--- config.mk ---
export PLATFORM = asap7
export DESIGN_NAME = present_encryptor_ctrl
export DESIGN_NICKNAME = d
export VERILOG_FILES = /design/src/rtl/present_pkg.sv /design/src/rtl/present_encryptor_ctrl.sv
export SDC_FILE = /design/constraint.sdc
export NUM_CORES = 1
export LEC_CHECK = 0
export ABC_AREA = 1
export BUFFER_PORTS_ARGS = -buffer_cell BUFx3_ASAP7_75t_R
export CAP_MARGIN = 20
export CORE_ASPECT_RATIO = 1.2
export CORE_MARGIN = 1.2
export CORE_UTILIZATION = 59
export CORNER = BC
export CTS_CLUSTER_DIAMETER = 40
export DETAILED_ROUTE_END_ITERATION = 12
export PLACE_DENSITY_LB_ADDON = 0.3
export SETUP_SLACK_MARGIN = 40.0
export SLEW_MARGIN = 20
export SYNTH_ARGS = -nofsm -noshare
export SYNTH_HDL_FRONTEND = slang
export SYNTH_SLANG_ARGS = --single-unit
--- constraint.sdc ---
# times in ps, capacitances in fF
create_clock -name clk_i -period 1470 [get_ports clk_i]
set_clock_uncertainty 15 [all_clocks]
set_input_delay 0 -clock clk_i [delete_from_list [all_inputs] [get_ports clk_i]]
set_output_delay 0 -clock clk_i [all_outputs]
set_load 5 [all_outputs]
--- src/rtl/present_pkg.sv ---
// Shared widths, data types and FSM state encoding for the PRESENT encryptor controller.
package present_pkg;

    localparam int unsigned KEY_W      = 80;
    localparam int unsigned BLK_W      = 64;
    localparam int unsigned ROUNDS_DEF = 31;
    localparam int unsigned RND_W      = 5;
    localparam int unsigned CNT_W      = 32;

    typedef logic [KEY_W-1:0] key_t;
    typedef logic [BLK_W-1:0] blk_t;

    typedef enum logic [2:0] {
        ST_IDLE = 3'd0,
        ST_KEY  = 3'd1,
        ST_LOAD = 3'd2,
        ST_RUN  = 3'd3,
        ST_CAPT = 3'd4,
        ST_OUT  = 3'd5
    } state_e;

endpackage

--- src/rtl/present_encryptor_ctrl.sv ---
// Sequences an external PRESENT-80 core: key reload, block load, ROUNDS iterations, capture, output.
// Optional completed-block counter enabled by defining PRESENT_CTRL_BLK_CNT_EN.
module present_encryptor_ctrl
    import present_pkg::*;
#(
    parameter int unsigned ROUNDS = ROUNDS_DEF
) (
    input  logic              clk_i,
    input  logic              rst_i,
    input  logic [KEY_W-1:0]  key_i,
    input  logic              key_we_i,
    input  logic [BLK_W-1:0]  pt_i,
    input  logic              pt_valid_i,
    output logic              pt_ready_o,
    output logic [BLK_W-1:0]  ct_o,
    output logic              ct_valid_o,
    input  logic              ct_ready_i,
    output logic              busy_o,
    output logic [KEY_W-1:0]  core_data_i,
    output logic              core_key_load,
    output logic              core_data_load,
    input  logic [BLK_W-1:0]  core_data_o,
    output logic [CNT_W-1:0]  blk_cnt_o
);

    state_e           state_q, state_d;
    logic             key_ok_q, key_ok_d;
    key_t             key_reg_q, key_reg_d;
    blk_t             pt_reg_q, pt_reg_d;
    blk_t             ct_reg_q, ct_reg_d;
    logic [RND_W-1:0] rnd_cnt_q, rnd_cnt_d;
    logic             pt_ready_q, pt_ready_d;
    logic             ct_valid_q, ct_valid_d;
    logic             busy_q, busy_d;
    logic             key_load_q, key_load_d;
    logic             data_load_q, data_load_d;
    key_t             core_bus_q, core_bus_d;
    logic             pt_hs;
    logic             ct_hs;

    assign pt_hs = pt_valid_i & pt_ready_q;
    assign ct_hs = ct_valid_q & ct_ready_i;

    // Next-state and registered-output logic; outputs follow the state being entered.
    always_comb begin
        state_d   = state_q;
        key_ok_d  = key_ok_q;
        key_reg_d = key_reg_q;
        pt_reg_d  = pt_reg_q;
        ct_reg_d  = ct_reg_q;
        rnd_cnt_d = rnd_cnt_q;

        unique case (state_q)
            ST_IDLE: begin
                if (key_we_i) begin
                    key_reg_d = key_i;
                    key_ok_d  = 1'b1;
                end
                if (pt_hs) begin
                    pt_reg_d = pt_i;
                    state_d  = ST_KEY;
                end
            end
            ST_KEY:  state_d = ST_LOAD;
            ST_LOAD: begin
                rnd_cnt_d = '0;
                state_d   = ST_RUN;
            end
            ST_RUN: begin
                rnd_cnt_d = RND_W'(rnd_cnt_q + RND_W'(1));
                if (rnd_cnt_q == RND_W'(ROUNDS - 1)) begin
                    state_d = ST_CAPT;
                end
            end
            ST_CAPT: begin
                ct_reg_d = core_data_o;
                state_d  = ST_OUT;
            end
            ST_OUT: begin
                if (ct_hs) begin
                    state_d = ST_IDLE;
                end
            end
            default: state_d = ST_IDLE;
        endcase

        pt_ready_d  = (state_d == ST_IDLE) & key_ok_d;
        busy_d      = (state_d != ST_IDLE);
        // Valid rises one cycle into OUT and drops on the handshake edge.
        ct_valid_d  = (state_q == ST_OUT) & (state_d == ST_OUT);
        key_load_d  = (state_d == ST_KEY);
        data_load_d = (state_d == ST_LOAD);
        core_bus_d  = '0;
        if (state_d == ST_KEY) begin
            core_bus_d = key_reg_d;
        end else if (state_d == ST_LOAD) begin
            core_bus_d = KEY_W'(pt_reg_d);
        end
    end

    always_ff @(posedge clk_i or posedge rst_i) begin
        if (rst_i) begin
            state_q     <= ST_IDLE;
            key_ok_q    <= 1'b0;
            key_reg_q   <= '0;
            pt_reg_q    <= '0;
            ct_reg_q    <= '0;
            rnd_cnt_q   <= '0;
            pt_ready_q  <= 1'b0;
            ct_valid_q  <= 1'b0;
            busy_q      <= 1'b0;
            key_load_q  <= 1'b0;
            data_load_q <= 1'b0;
            core_bus_q  <= '0;
        end else begin
            state_q     <= state_d;
            key_ok_q    <= key_ok_d;
            key_reg_q   <= key_reg_d;
            pt_reg_q    <= pt_reg_d;
            ct_reg_q    <= ct_reg_d;
            rnd_cnt_q   <= rnd_cnt_d;
            pt_ready_q  <= pt_ready_d;
            ct_valid_q  <= ct_valid_d;
            busy_q      <= busy_d;
            key_load_q  <= key_load_d;
            data_load_q <= data_load_d;
            core_bus_q  <= core_bus_d;
        end
    end

`ifdef PRESENT_CTRL_BLK_CNT_EN
    logic [CNT_W-1:0] blk_cnt_q;

    // Counts completed output handshakes, wrapping naturally.
    always_ff @(posedge clk_i or posedge rst_i) begin
        if (rst_i) begin
            blk_cnt_q <= '0;
        end else if ((state_q == ST_OUT) && ct_hs) begin
            blk_cnt_q <= CNT_W'(blk_cnt_q + CNT_W'(1));
        end
    end

    assign blk_cnt_o = blk_cnt_q;
`else
    assign blk_cnt_o = '0;
`endif

    assign pt_ready_o     = pt_ready_q;
    assign ct_o           = ct_reg_q;
    assign ct_valid_o     = ct_valid_q;
    assign busy_o         = busy_q;
    assign core_data_i    = core_bus_q;
    assign core_key_load  = key_load_q;
    assign core_data_load = data_load_q;

endmodule

* After elaboration in Yosys (flattened, before gate mapping)
Cells that the tools add are included.
** Storage, ports and cells
- Logic and storage cells :: 43
- Output and inout bits :: 181
- Flip-flop bits (word level) :: 302
** Cells by class
- Bitwise logic cells :: 4
- Add/subtract/negate cells :: 1
- Multiplexer cells :: 13
- Reduce and logical (&&, ||, !) cells :: 4
- Equal/unequal tests :: 9
** Operators by type and width (number)
- $mux 80 :: 3
- $mux 64 :: 3
- $pmux 3 s6 :: 1
- $pmux 5 s2 :: 1
- $eq 3x2->1 const B :: 3
- $eq 3x3->1 const B :: 3
- $mux 3 :: 3
- $eq 3x1->1 const B :: 2
- $logic_not 3->1 :: 2
- $add 5x1->5 const B :: 1
- $eq 5x5->1 const B :: 1
- $and 1x1->1 :: 4
- $reduce_bool 3->1 :: 1
- $mux 1 :: 2
- $reduce_bool 2->1 :: 1

* Longest topological paths before layout
Gate-level depths: netlist of run 1.
- Word-level depth :: 6
- Gate-level depth with buffers :: 9
- Gate-level depth less buffers :: 7

* Worst setup path after synthesis of run 1
No wires, ideal clock.
- Kind :: flip-flop to flip-flop
- Start :: register state_q[0]
- End :: register pt_ready_q, in the netlist pt_ready_o
- Data required time :: 1439.9 ps
- Setup time :: 15.1 ps
- Period minus slack after synthesis :: 196.6 ps
- Stages on the path, launching flop included :: 9
- Arrival time :: 166.4 ps
- Slack :: 1273.4 ps
- Path through :: DFFASRHQNx1 -> BUFx6f -> AND4x1 -> BUFx6f -> BUFx12f -> BUFx12f -> INVx1 -> AND2x2 -> NOR3x2
** On the way
- Longest elaborated chain between the ends :: 4
** RTL lines
- start: declaration :: RTL line present_encryptor_ctrl.sv:26 : state_e state_q, state_d;
- start signal: assignment :: RTL line present_encryptor_ctrl.sv:116 : state_q <= state_d;
- $eq 3x3->1, or another cell as far along :: RTL line present_encryptor_ctrl.sv:53 : unique case (state_q)
- $pmux 3 s6 :: RTL line present_encryptor_ctrl.sv:53
- $logic_not 3->1 :: RTL line present_encryptor_ctrl.sv:87 : pt_ready_d = (state_d == ST_IDLE) & key_ok_d;
- $and 1x1->1 * :: RTL line present_encryptor_ctrl.sv:87
- via pt_ready_d :: RTL line present_encryptor_ctrl.sv:32 : logic pt_ready_q, pt_ready_d;
- end signal: assignment :: RTL line present_encryptor_ctrl.sv:122 : pt_ready_q <= pt_ready_d;
- end: declaration :: RTL line present_encryptor_ctrl.sv:32
Mark *: on every way through the listed nets, which the timed path passes. The rest lies on a longest branch.
A chain may end at the register's enable or synchronous reset.

* Final worst setup path of run 1
- Start :: register state_q[0]
- End :: register core_bus_q[23], in the netlist core_data_i[23]
** RTL lines
- $logic_not 3->1 :: RTL line present_encryptor_ctrl.sv:53
- $mux 80 :: RTL line present_encryptor_ctrl.sv:53
- via key_reg_d[23] :: RTL line present_encryptor_ctrl.sv:28 : key_t key_reg_q, key_reg_d;
- $mux 80 :: RTL line present_encryptor_ctrl.sv:94 : if (state_d == ST_KEY) begin
- via core_bus_d[23] :: RTL line present_encryptor_ctrl.sv:37 : key_t core_bus_q, core_bus_d;
- end signal: assignment :: RTL line present_encryptor_ctrl.sv:127 : core_bus_q <= core_bus_d;
- end: declaration :: RTL line present_encryptor_ctrl.sv:37
The timed path passes the listed nets, and every way through them passes these cells.

==> results of run 1 <==
-- worst max-delay path, cell delays in order, from the launching register on --
cell	delay [ps]
DFFASRHQNx1_ASAP7_75t_R	77
AND4x2_ASAP7_75t_R	27
BUFx6f_ASAP7_75t_R	22
NAND2x1_ASAP7_75t_R	68
BUFx2_ASAP7_75t_R	25
NAND2x1_ASAP7_75t_R	7
BUFx2_ASAP7_75t_R	16
NAND2x1_ASAP7_75t_R	10
OAI21x1_ASAP7_75t_R	11
BUFx2_ASAP7_75t_R	18
-- cells in the mapped netlist --
library cell / n / area share [%]
BUFx2_ASAP7_75t_R: 61 / 2.1
BUFx12f_ASAP7_75t_R: 9 / 1.1
XOR2x2_ASAP7_75t_R: 1 / 0.077
BUFx3_ASAP7_75t_R: 12 / 0.51
INVx2_ASAP7_75t_R: 4 / 0.11
OA21x2_ASAP7_75t_R: 128 / 6.3
OR2x2_ASAP7_75t_R: 1 / 0.042
NOR3x1_ASAP7_75t_R: 1 / 0.077
NAND3x2_ASAP7_75t_R: 1 / 0.14
DFFASRHQNx1_ASAP7_75t_R: 302 / 55
INVx4_ASAP7_75t_R: 1 / 0.042
AO21x1_ASAP7_75t_R: 67 / 2.8
BUFx4f_ASAP7_75t_R: 5 / 0.28
AND2x4_ASAP7_75t_R: 16 / 1.1
INVx1_ASAP7_75t_R: 353 / 7.5
BUFx6f_ASAP7_75t_R: 15 / 1.1
NAND2x1_ASAP7_75t_R: 316 / 13
AND4x1_ASAP7_75t_R: 1 / 0.049
NAND3x1_ASAP7_75t_R: 2 / 0.15
TIEHIx1_ASAP7_75t_R: 1 / 0.021
XNOR2x2_ASAP7_75t_R: 1 / 0.077
TIELOx1_ASAP7_75t_R: 1 / 0.021
AND3x1_ASAP7_75t_R: 3 / 0.13
NAND2x2_ASAP7_75t_R: 28 / 2.0
NOR3x2_ASAP7_75t_R: 1 / 0.14
OAI21x1_ASAP7_75t_R: 83 / 4.7
AND2x2_ASAP7_75t_R: 6 / 0.25
NOR2x1_ASAP7_75t_R: 10 / 0.42
OAI22x1_ASAP7_75t_R: 1 / 0.070
AOI21x1_ASAP7_75t_R: 2 / 0.11
-- kinds of logic (layout without fill, tap and decap cells) --
logic type / after synthesis / count (layout)
AOI/OAI and AO/OA: 281 / 281
buffers and inverters: 460 / 1781
and+or+nand+nor: 386 / 386
DFF: 302 / 302
xor gates and xnor gates: 2 / 2
other: 2 / 334
-- flip-flops by register name (all words and copies together), names as in the netlist, 3 cells and up --
| name | cells |
|---|---|
| pt_reg_q | 64 |
| state_q | 3 |
| core_data_i | 80 |
| rnd_cnt_q | 5 |
| key_reg_q | 80 |
| ct_o | 64 |
-- report_power, final --
| part | switching [mW] | internal, mW |
|---|---|---|
| sequential | 0.0514 | 0.367 |
| combinational | 0.247 | 0.248 |
| clock | 0.119 | 0.141 |
| total | 0.417 | 0.755 |
-- metrics by stage --
| stage | instances | hold slack [ps] |
|---|---|---|
| 2_1_floorplan | 1765 | -12.6 |
| 3_3_place_gp | 2182 | 0.444 |
| 3_5_place_dp | 2186 | 0.574 |
| 4_1_cts | 2692 | -71.7 |
| 5_1_grt | 3236 | -60.1 |
| 6_report | 3236 | -57.3 |
-- routing by layer --
metal / part of all wire (%) / vias up
M4: 16 / 554
M5: 7.9 / 10
M6: 0.082 / 4
M2: 23 / 10981
M7: 0.093 / -
M1: - / 7078
M3: 53 / 3219
-- area by class of cell --
cell class / count / area, um^2
clock inverter: 1 / 0.0875
timing repair buffer: 1369 / 107
fill: 657 / 14.8
tap: 150 / 4.37
multi-input combinational: 669 / 66.4
clock buffer: 53 / 8.21
inverter: 358 / 15.8
tie: 334 / 14.6
sequential: 302 / 114
-- final timing paths --
| check | start | endpoint | slack, ps | depth (start not counted) |
|---|---|---|---|---|
| max | state_q[0]$_DFF_PP0_ | core_data_i[23]$_DFF_PP0_ | 982 | 9 |
| min | pt_i[53] | pt_reg_q[53]$_DFF_PP0_ | -57 | 4 |
| max reg2reg | state_q[0]$_DFF_PP0_ | core_data_i[23]$_DFF_PP0_ | 982 | 9 |
| min reg2reg | rnd_cnt_q[1]$_DFFE_PP0P_ | rnd_cnt_q[1]$_DFFE_PP0P_ | 34 | 1 |
| max in group asynchronous | rst_i | ct_o[59]$_DFFE_PP0P_ | 1255 | 8 |
| min in group asynchronous | rst_i | core_data_i[35]$_DFF_PP0_ | -26 | 6 |
==> results.md, run 1 <==
* Final antenna diode count at 0
* Wirelength, routed at 8570 um
* Violated checks: hold timing, slew limit
* Setup repair bufs after CTS at 0
* Post-layout instance area at 331 um^2
* Minimum setup slack after placement at 1101 ps
* CP Data Required Time at 1523 ps
* Count of mapped cells out of synthesis at 1433
* Static leakage at 182 nW
* Reported max-cap violation count at 0
* Largest family of logic cells by synthesized area: simple AND/OR/NAND/NOR gates
* Area delta synth->final at 59.6%
* Shortest clock period the worst path allows after layout at 488 ps
* Number of hold-slack violations in the final timing report at 218
* Antenna violation net count after detailed routing at 0
* Peak supply drop at 0.00129 V
* Pin count of the biggest net entering global routing at 107
* Cell Pwr Density at 3540 nW/um^2
* Final weighted congestion in routability-driven placement at 0.563
* Fraction of final layout cells with drive strength greater than 1 at 52.3%
* Number of global-route vias before repair at 16367
* Outcome: finished with violations
* Clock slew at reported path FFs at 13 ps
* Adder and majority gate portion of the synthesized area at 0%
* Slew Viols, Final at 85
* Final period utilization at 33.2%
* M4 track utilization from global routing at 5.09%
* Unrepaired setup endpoints after global routing: false
* Slew headroom at -86.3%
* Share of the synthesized area in compound gates (AO/OA/AOI/OAI) at 14.0%
* Max Freq at 2.05 GHz
* Setup crit end kind: flop
* Count of hold buffers inserted by post-cts repair at 452
* Global-route track usage on M2 at 30.1%
* Clock insertion delay at the later pin of the skew report at 71 ps
* Number of nets in the finished design at 3281
* DIE AREA at 447 um^2
* Tot GR Track Use at 15.3%
* Global-route wire length before repair at 8830 um
* Routed M3 length at 4500 um
* Final cell utilization of the core at 95.7%
* Post-placement cell area at 249 um^2
* Highest net fanout along the worst path at 97
* GRT M3 Usage at 34.1%
* I/O pin cnt at 394
* Worst min path class: primary input to flop
* Setup crit start kind: flop
* Die H at 22.9 um
* Wire length on M2 at 2000 um
* Global-route layer with the greatest usage: M3
* PortBufs at 361
* Total overflow reported by the global router at 0
* Horizontal extent of the die at 19.5 um
* Seq/Total Area, Yosys at 55.2%
* Post-route DRC violation count at 0
* Number of detailed-routing iterations run before antenna repair at 4
* Total number of vias at 21846
* Data arrival time of the worst path at 541 ps
* Setup TNS Final at 0 ps
* Via density per instance at 6.75
* HPWL reported at the end of detailed placement at 3150 um
* Most used cells in the layout excluding fill and tap cells: BUFx2_ASAP7_75t_R, BUFx3_ASAP7_75t_R, INVx1_ASAP7_75t_R, NAND2x1_ASAP7_75t_R
* Clock tree root buffer cell: BUFx4_ASAP7_75t_R
* Kind of critical path: flop to flop
* Most common cell after layout, fill and taps aside: BUFx2_ASAP7_75t_R
* Share of synthesized cell area in and, or, nand and nor gates at 17.8%
* Post-CTS sizing at 0
* Slew @ Worst Pin at 596 ps
* Area share of xor/xnor cells in the synthesized design at 0.155%
* Number of buffers created by CTS at 34
* Number of register bits inferred by synthesis at 302
* Initial Util at 60.0%
* Clock Sink Count at 302
* Synthesized area divided by synthesized cell count at 0.145 um^2
* Drt wl/cell at 2.65 um
* Setup slack after layout at 982 ps
* Number of distinct library cells after synthesis at 30
* Number of DRC violations after detailed-routing iteration 0 at 614
* Deepest level of the CTS H-tree at 2
* Maximum buffer depth of the clock tree at 3
* Final-layout worst hold slack at -57.3 ps
* Area of the placeable core at 346 um^2
* Post-synthesis instance area at 207 um^2
* M4 wire length at 1380 um
* Number of rows created at floorplan at 75
* Post-layout power at 1.17 mW
* Final setup fails at 0
* CTS tree: built
* Number of synthesis warnings at 1
No activity file was read; power rests on OpenSTA's default activity.
==> run 2: changes to the inputs <==
Settings changed: CORE_UTILIZATION 59 to 55.
Clock period 1470 ps to 510 ps, I/O delays scaled along.
==> results.md, run 2 (same netlist as run 1, synthesis figures left out) <==
* Worst min path class: primary input to flop (unchanged)
* Final period utilization at 77.9% (was 33.2%)
* Area of the placeable core at 372 um^2 (was 346 um^2)
* Global-route wire length before repair at 8250 um (was 8830 um)
* Setup slack after layout at 113 ps (was 982 ps)
* Clock Sink Count at 302 (unchanged)
* Drt wl/cell at 2.34 um (was 2.65 um)
* Reported max-cap violation count at 0 (unchanged)
* Shortest clock period the worst path allows after layout at 397 ps (was 488 ps)
* Switching Share at 34.4% (was 35.6%)
* Global-route layer with the greatest usage: M3 (unchanged)
* Biggest cell delay along the critical path at 75 ps (was 77 ps)
* Global-route track usage on M2 at 26.8% (was 30.1%)
* Fin cells at 3246 (was 3236)
* Clock slew at reported path FFs at 14 ps (was 13 ps)
* Power Internal at 2.20 mW (was 0.755 mW)
* Peak supply drop at 0.00371 V (was 0.00129 V)
* Post-route DRC violation count at 0 (unchanged)
* Wirelength, routed at 7590 um (was 8570 um)
* Inst Count DP at 2190 (was 2186)
* Post-placement cell area at 249 um^2 (about the same)
* Number of hold-slack violations in the final timing report at 176 (was 218)
* CP top delay family: buffers and inverters (was simple AND/OR/NAND/NOR gates)
* Setup repair bufs after CTS at 0 (unchanged)
* Kind of critical path: flop to flop (unchanged)
* Die H at 23.7 um (was 22.9 um)
* Clock network power share at 22.9% (was 22.2%)
* Area taken by multi-input logic gates at 66.4 um^2 (unchanged)
* Most used cells in the layout excluding fill and tap cells: BUFx2_ASAP7_75t_R, BUFx3_ASAP7_75t_R, INVx1_ASAP7_75t_R, NAND2x1_ASAP7_75t_R (unchanged)
* Top cell by count, worst path: BUFx2_ASAP7_75t_R
* Net load switching power at 1.15 mW (was 0.417 mW)
* Slew @ Worst Pin at 301 ps (was 596 ps)
* Setup TNS Final at 0 ps (unchanged)
* M4 track utilization from global routing at 4.56% (was 5.09%)
* Most common cell after layout, fill and taps aside: BUFx2_ASAP7_75t_R (unchanged)
* Horizontal extent of the die at 20.1 um (was 19.5 um)
* Maximum buffer depth of the clock tree at 3 (unchanged)
* Unrepaired setup endpoints after global routing: false (unchanged)
* Fraction of final layout cells with drive strength greater than 1 at 52.4% (was 52.3%)
* Number of global-route vias before repair at 16029 (was 16367)
* Highest net fanout along the worst path at 80 (was 97)
* Number of nets in the finished design at 3280 (was 3281)
* PortBufs at 361 (unchanged)
* DIE AREA at 476 um^2 (was 447 um^2)
* Post-layout power at 3.36 mW (was 1.17 mW)
* Worst path bufs/invs at 5 (was 4)
* Setup crit end kind: flop (unchanged)
* Sequential cell area at 114 um^2 (unchanged)
* Final setup fails at 0 (unchanged)
* Worst setup slack for register-to-register paths at 113 ps (was 982 ps)
* CP Data Required Time at 552 ps (was 1523 ps)
* Number of DRC violations after detailed-routing iteration 0 at 614 (unchanged)
* Clock tree root buffer cell: BUFx4_ASAP7_75t_R (unchanged)
* Setup crit start kind: flop (unchanged)
* Tot GR Track Use at 13.3% (was 15.3%)
* Antenna violation net count after detailed routing at 0 (unchanged)
* Violated checks: hold timing (was hold timing, slew limit)
* Final weighted congestion in routability-driven placement at 0.549 (was 0.563)
* Slew headroom at 6.02% (was -86.3%)
* Area delta synth->final at 59.6% (about the same)
* Deepest level of the CTS H-tree at 2 (unchanged)
* Fill cell count at 986 (was 657)
* Cell Pwr Density at 10100 nW/um^2 (was 3540 nW/um^2)
* Max Freq at 2.52 GHz (was 2.05 GHz)
* Via density per instance at 6.32 (was 6.75)
* Post-layout instance area at 331 um^2 (about the same)
* Slew Viols, Final at 0 (was 85)
* Total number of vias at 20514 (was 21846)
* Data arrival time of the worst path at 439 ps (was 541 ps)
* Total overflow reported by the global router at 0 (unchanged)
* Number of rows created at floorplan at 78 (was 75)
* CTS tree: built (unchanged)
* I/O pin cnt at 394 (unchanged)
* GRT M3 Usage at 29.0% (was 34.1%)
* Minimum setup slack after placement at 178 ps (was 1101 ps)
* Final antenna diode count at 0 (unchanged)
* Initial Util at 55.7% (was 60.0%)
* Outcome: finished with violations (unchanged)
* Slowest CP cell: DFFASRHQNx1_ASAP7_75t_R (unchanged)
* Pin count of the biggest net entering global routing at 129 (was 107)
* Final cell utilization of the core at 89.0% (was 95.7%)
* Clock insertion delay at the later pin of the skew report at 72 ps (was 71 ps)
* HPWL reported at the end of detailed placement at 3090 um (was 3150 um)
* Static leakage at 182 nW (about the same)
* Number of detailed-routing iterations run before antenna repair at 4 (unchanged)
* Final-layout worst hold slack at -59.4 ps (was -57.3 ps)
* Reg power frac at 35.6% (was 35.7%)
* Number of buffers created by CTS at 34 (unchanged)
* Combinational fraction of design power at 41.5% (was 42.2%)
* List of cells traversed by the critical path: NAND3x2 > INVx4 > NAND2x2 > BUFx6f > BUFx16f > NAND2x1 > OA21x2 > BUFx2 > OAI21x1 > BUFx2 (was AND4x2 > BUFx6f > NAND2x1 > BUFx2 > NAND2x1 > BUFx2 > NAND2x1 > OAI21x1 > BUFx2)
## run 2: worst register-to-register path: stages (launching register included)
cell and delay, ps:
DFFASRHQNx1_ASAP7_75t_R 75, NAND3x2_ASAP7_75t_R 31, INVx4_ASAP7_75t_R 36, NAND2x2_ASAP7_75t_R 32, BUFx6f_ASAP7_75t_R 27, BUFx16f_ASAP7_75t_R 67, NAND2x1_ASAP7_75t_R 37, OA21x2_ASAP7_75t_R 17
BUFx2_ASAP7_75t_R 18, OAI21x1_ASAP7_75t_R 10, BUFx2_ASAP7_75t_R 17
## run 2: repair_timing
item | CTS | global route
resized for setup | 0 | 0
endpoints found under the setup margin | 0 | 0
hold buffers | 452 | 544
hold endpoints to repair | 416 | 416
## run 2: final cells by class
class | instances | share of cell area (%)
clock buffer | 56 | 2.64
timing repair buffer | 1368 | 32.0
tie | 334 | 4.42
sequential | 302 | 34.6
multi-input combinational | 669 | 20.1
tap | 156 | 1.37
inverter | 358 | 4.79
clock inverter | 3 | 0.0749
## run 2: metal layers
metal	routed length, um	share of wire, %	up-vias
M1	-	-	7081
M6	0	0	0
M7	0	0	-
M5	463	6.1	0
M2	1940	26	10675
M4	1030	14	399
M3	4160	55	2359
## run 2: power groups by stage
stage                     Sequential (mW)  Clock [mW]  Combinational [mW]
after floorplan                      1.18           0               0.736
after global placement               1.19           0               0.914
after detailed placement             1.19           0               0.926
after CTS                            1.18       0.747                1.14
after global routing                 1.20       0.787                1.43
final                                1.20       0.768                1.39
## run 2: worst paths after layout
path / end / cells past startpoint / startpoint
worst max-delay path: core_data_i[39]$_DFF_PP0_ / 10 / state_q[0]$_DFF_PP0_
worst min-delay path: pt_reg_q[7]$_DFF_PP0_ / 4 / pt_i[7]
worst max register to register: core_data_i[39]$_DFF_PP0_ / 10 / state_q[0]$_DFF_PP0_
worst min register to register: rnd_cnt_q[3]$_DFFE_PP0P_ / 1 / rnd_cnt_q[3]$_DFFE_PP0P_
max in group asynchronous: pt_reg_q[18]$_DFF_PP0_ / 8 / rst_i
min in group asynchronous: pt_reg_q[49]$_DFF_PP0_ / 8 / rst_i
==> run 3: changes to the inputs <==
Clock period 510 ps to 370 ps, I/O delays scaled along.
==> results.md, run 3 (same netlist as run 1, synthesis figures left out) <==
* Outcome: finished with violations (unchanged)
* Violated checks: hold timing (unchanged)
* I/O pin cnt at 394 (unchanged)
* Setup repair bufs after CTS at 0 (unchanged)
* Shortest clock period the worst path allows after layout at 338 ps (was 397 ps)
* Tot GR Track Use at 13.3% (about the same)
* CP Data Required Time at 410 ps (was 552 ps)
* Critical path launch point: state_q[0]$_DFF_PP0_ (unchanged)
* Slowest CP cell: DFFASRHQNx1_ASAP7_75t_R (unchanged)
* CTS tree: built (unchanged)
* Final antenna diode count at 0 (unchanged)
* Worst path bufs/invs at 4 (was 5)
* Highest net fanout along the worst path at 64 (was 80)
* Total number of vias at 20372 (was 20514)
* Max Freq at 2.96 GHz (was 2.52 GHz)
* Biggest cell delay along the critical path at 75 ps (about the same)
* Startpoint of the worst register-to-register path: state_q[0]$_DFF_PP0_ (unchanged)
* Die H at 23.7 um (unchanged)
* Area delta synth->final at 59.6% (about the same)
* Reg power frac at 36.3% (was 35.6%)
* Setup TNS Final at 0 ps (unchanged)
* Worst flop-to-flop path endpoint: core_data_i[1]$_DFF_PP0_ (was core_data_i[39]$_DFF_PP0_)
* Clock network power share at 21.6% (was 22.9%)
* Setup crit start kind: flop (unchanged)
* Slew headroom at 33.3% (was 6.02%)
* Clock slew at reported path FFs at 12 ps (was 14 ps)
* Setup crit end kind: flop (unchanged)
* List of cells traversed by the critical path: NAND3x2 > INVx4 > NAND2x2 > BUFx3 > NAND2x1 > OA21x2 > BUFx2 > OAI21x1 > BUFx2 (was NAND3x2 > INVx4 > NAND2x2 > BUFx6f > BUFx16f > NAND2x1 > OA21x2 > BUFx2 > OAI21x1 > BUFx2)
* Clock insertion delay at the later pin of the skew report at 71 ps (was 72 ps)
* Fraction of final layout cells with drive strength greater than 1 at 52.4% (about the same)
* Number of detailed-routing iterations run before antenna repair at 4 (unchanged)
* Number of cells on the worst reg-to-reg path at 9 (was 10)
* Slew @ Worst Pin at 213 ps (was 301 ps)
* Worst min path class: primary input to flop (unchanged)
* Post-CTS sizing at 0 (unchanged)
* Count of hold buffers inserted by post-cts repair at 452 (unchanged)
* Pin count of the biggest net entering global routing at 101 (was 129)
* Stages on worst setup path at 9 (was 10)
* Drt wl/cell at 2.22 um (was 2.34 um)
* Maximum buffer depth of the clock tree at 3 (unchanged)
* Initial Util at 55.7% (unchanged)
* PortBufs at 361 (unchanged)
* Reported max-cap violation count at 0 (unchanged)
* CP top delay family: buffers and inverters (unchanged)
* Kind of critical path: flop to flop (unchanged)
* Peak supply drop at 0.00461 V (was 0.00371 V)
* Antenna violation net count after detailed routing at 0 (unchanged)
* Post-route DRC violation count at 0 (unchanged)
* Top cell by count, worst path: BUFx2_ASAP7_75t_R (unchanged)
* Clock tree root buffer cell: BUFx4_ASAP7_75t_R (unchanged)
* Wirelength, routed at 7220 um (was 7590 um)
* Min-Delay Startpoint: pt_i[0] (was pt_i[7])
* Area of the placeable core at 372 um^2 (unchanged)
* Power Internal at 2.98 mW (was 2.20 mW)
* Clock Sink Count at 302 (unchanged)
* Worst Setup EP: core_data_i[1]$_DFF_PP0_ (was core_data_i[39]$_DFF_PP0_)
* Switching Share at 34.2% (was 34.4%)
* Final period utilization at 91.3% (was 77.9%)
* Combinational fraction of design power at 42.1% (was 41.5%)
* Cell Pwr Density at 13700 nW/um^2 (was 10100 nW/um^2)
* Number of DRC violations after detailed-routing iteration 0 at 509 (was 614)
* Net load switching power at 1.55 mW (was 1.15 mW)
* Final weighted congestion in routability-driven placement at 0.548 (was 0.549)
* Post-layout power at 4.52 mW (was 3.36 mW)
* Slew Viols, Final at 0 (unchanged)
* Unrepaired setup endpoints after global routing: false (unchanged)
* Via density per instance at 6.27 (was 6.32)
* Fill cell count at 982 (was 986)
* Number of nets in the finished design at 3290 (was 3280)
* Most used cells in the layout excluding fill and tap cells: BUFx2_ASAP7_75t_R, BUFx3_ASAP7_75t_R, INVx1_ASAP7_75t_R, NAND2x1_ASAP7_75t_R (unchanged)
* Most common cell after layout, fill and taps aside: BUFx2_ASAP7_75t_R (unchanged)
* DIE AREA at 476 um^2 (unchanged)
* Number of hold-slack violations in the final timing report at 182 (was 176)
* Number of rows created at floorplan at 78 (unchanged)
* Deepest level of the CTS H-tree at 2 (unchanged)
* Static leakage at 181 nW (was 182 nW)
* Worst setup slack for register-to-register paths at 32 ps (was 113 ps)
* Data arrival time of the worst path at 378 ps (was 439 ps)
* Horizontal extent of the die at 20.1 um (unchanged)
* Number of global-route vias before repair at 16068 (was 16029)
* Final setup fails at 0 (unchanged)
* Global-route wire length before repair at 8220 um (was 8250 um)
* Number of buffers created by CTS at 34 (unchanged)
* Final-layout worst hold slack at -56.0 ps (was -59.4 ps)
* HPWL reported at the end of detailed placement at 3180 um (was 3090 um)
* Total overflow reported by the global router at 0 (unchanged)
-- run 3: cell types whose count changed in the layout (fill, tap and decap cells not counted), moves of 2 or more --
cell / change
BUFx8_ASAP7_75t_R: -4
BUFx3_ASAP7_75t_R: +10
BUFx2_ASAP7_75t_R: +2
INVx3_ASAP7_75t_R: -2
BUFx6f_ASAP7_75t_R: +2
-- run 3: area by class of cell --
| class | instances | area (um^2) | share of cell area (%) |
|---|---|---|---|
| Sequential cell | 302 | 114 | 34.6 |
| Timing Repair Buffer | 1378 | 107 | 32.3 |
| Multi-Input combinational cell | 669 | 66.4 | 20.1 |
| Inverter | 358 | 15.8 | 4.79 |
| Tie cell | 334 | 14.6 | 4.42 |
| Clock buffer | 54 | 8.02 | 2.43 |
| Tap cell | 156 | 4.55 | 1.38 |
-- run 3: worst min path at each step --
stage	end	cells after the start
6_report	pt_reg_q[0]$_DFF_PP0_	4
5_1_grt	pt_reg_q[0]$_DFF_PP0_	4
4_1_cts	key_reg_q[44]$_DFF_PP0_	3
3_5_place_dp	ct_o[57]$_DFFE_PP0P_	2
3_3_place_gp	ct_o[5]$_DFFE_PP0P_	2
2_1_floorplan	key_reg_q[76]$_DFF_PP0_	2
-- run 3: stage by stage --
step,cell area [um^2],setup WS [ps],util [%],cells,hold slack [ps]
after CTS,291,72.3,78.2,2708,-71.4
after floorplan,222,70.4,-,1765,-12.6
final,331,32.0,88.9,3251,-56.0
after global placement,250,98.0,67.2,2202,0.525
after detailed placement,250,92.2,67.2,2202,0.546
after global routing,331,35.0,88.9,3251,-62.0
-- run 3: worst min-delay path: stages --
cell                delay [ps]
BUFx3_ASAP7_75t_R           10
INVx1_ASAP7_75t_R            7
OA21x2_ASAP7_75t_R          18
INVx1_ASAP7_75t_R            6
-- run 3: metal layers --
layer	vias up	routed length (um)	track usage [%]
M5	0	440	4.52
M4	369	978	4.71
M2	10658	1910	27.1
M7	-	0	0
M6	0	0	0
M1	7096	-	-
M3	2249	3890	28.9
-- run 3: power by group through the flow --
stage | Clock, mW | Sequential, mW | Combinational [mW]
2_1_floorplan | 0 | 1.63 | 1.01
3_3_place_gp | 0 | 1.64 | 1.26
3_5_place_dp | 0 | 1.64 | 1.28
4_1_cts | 0.954 | 1.62 | 1.58
5_1_grt | 1.00 | 1.65 | 1.96
6_report | 0.976 | 1.64 | 1.90
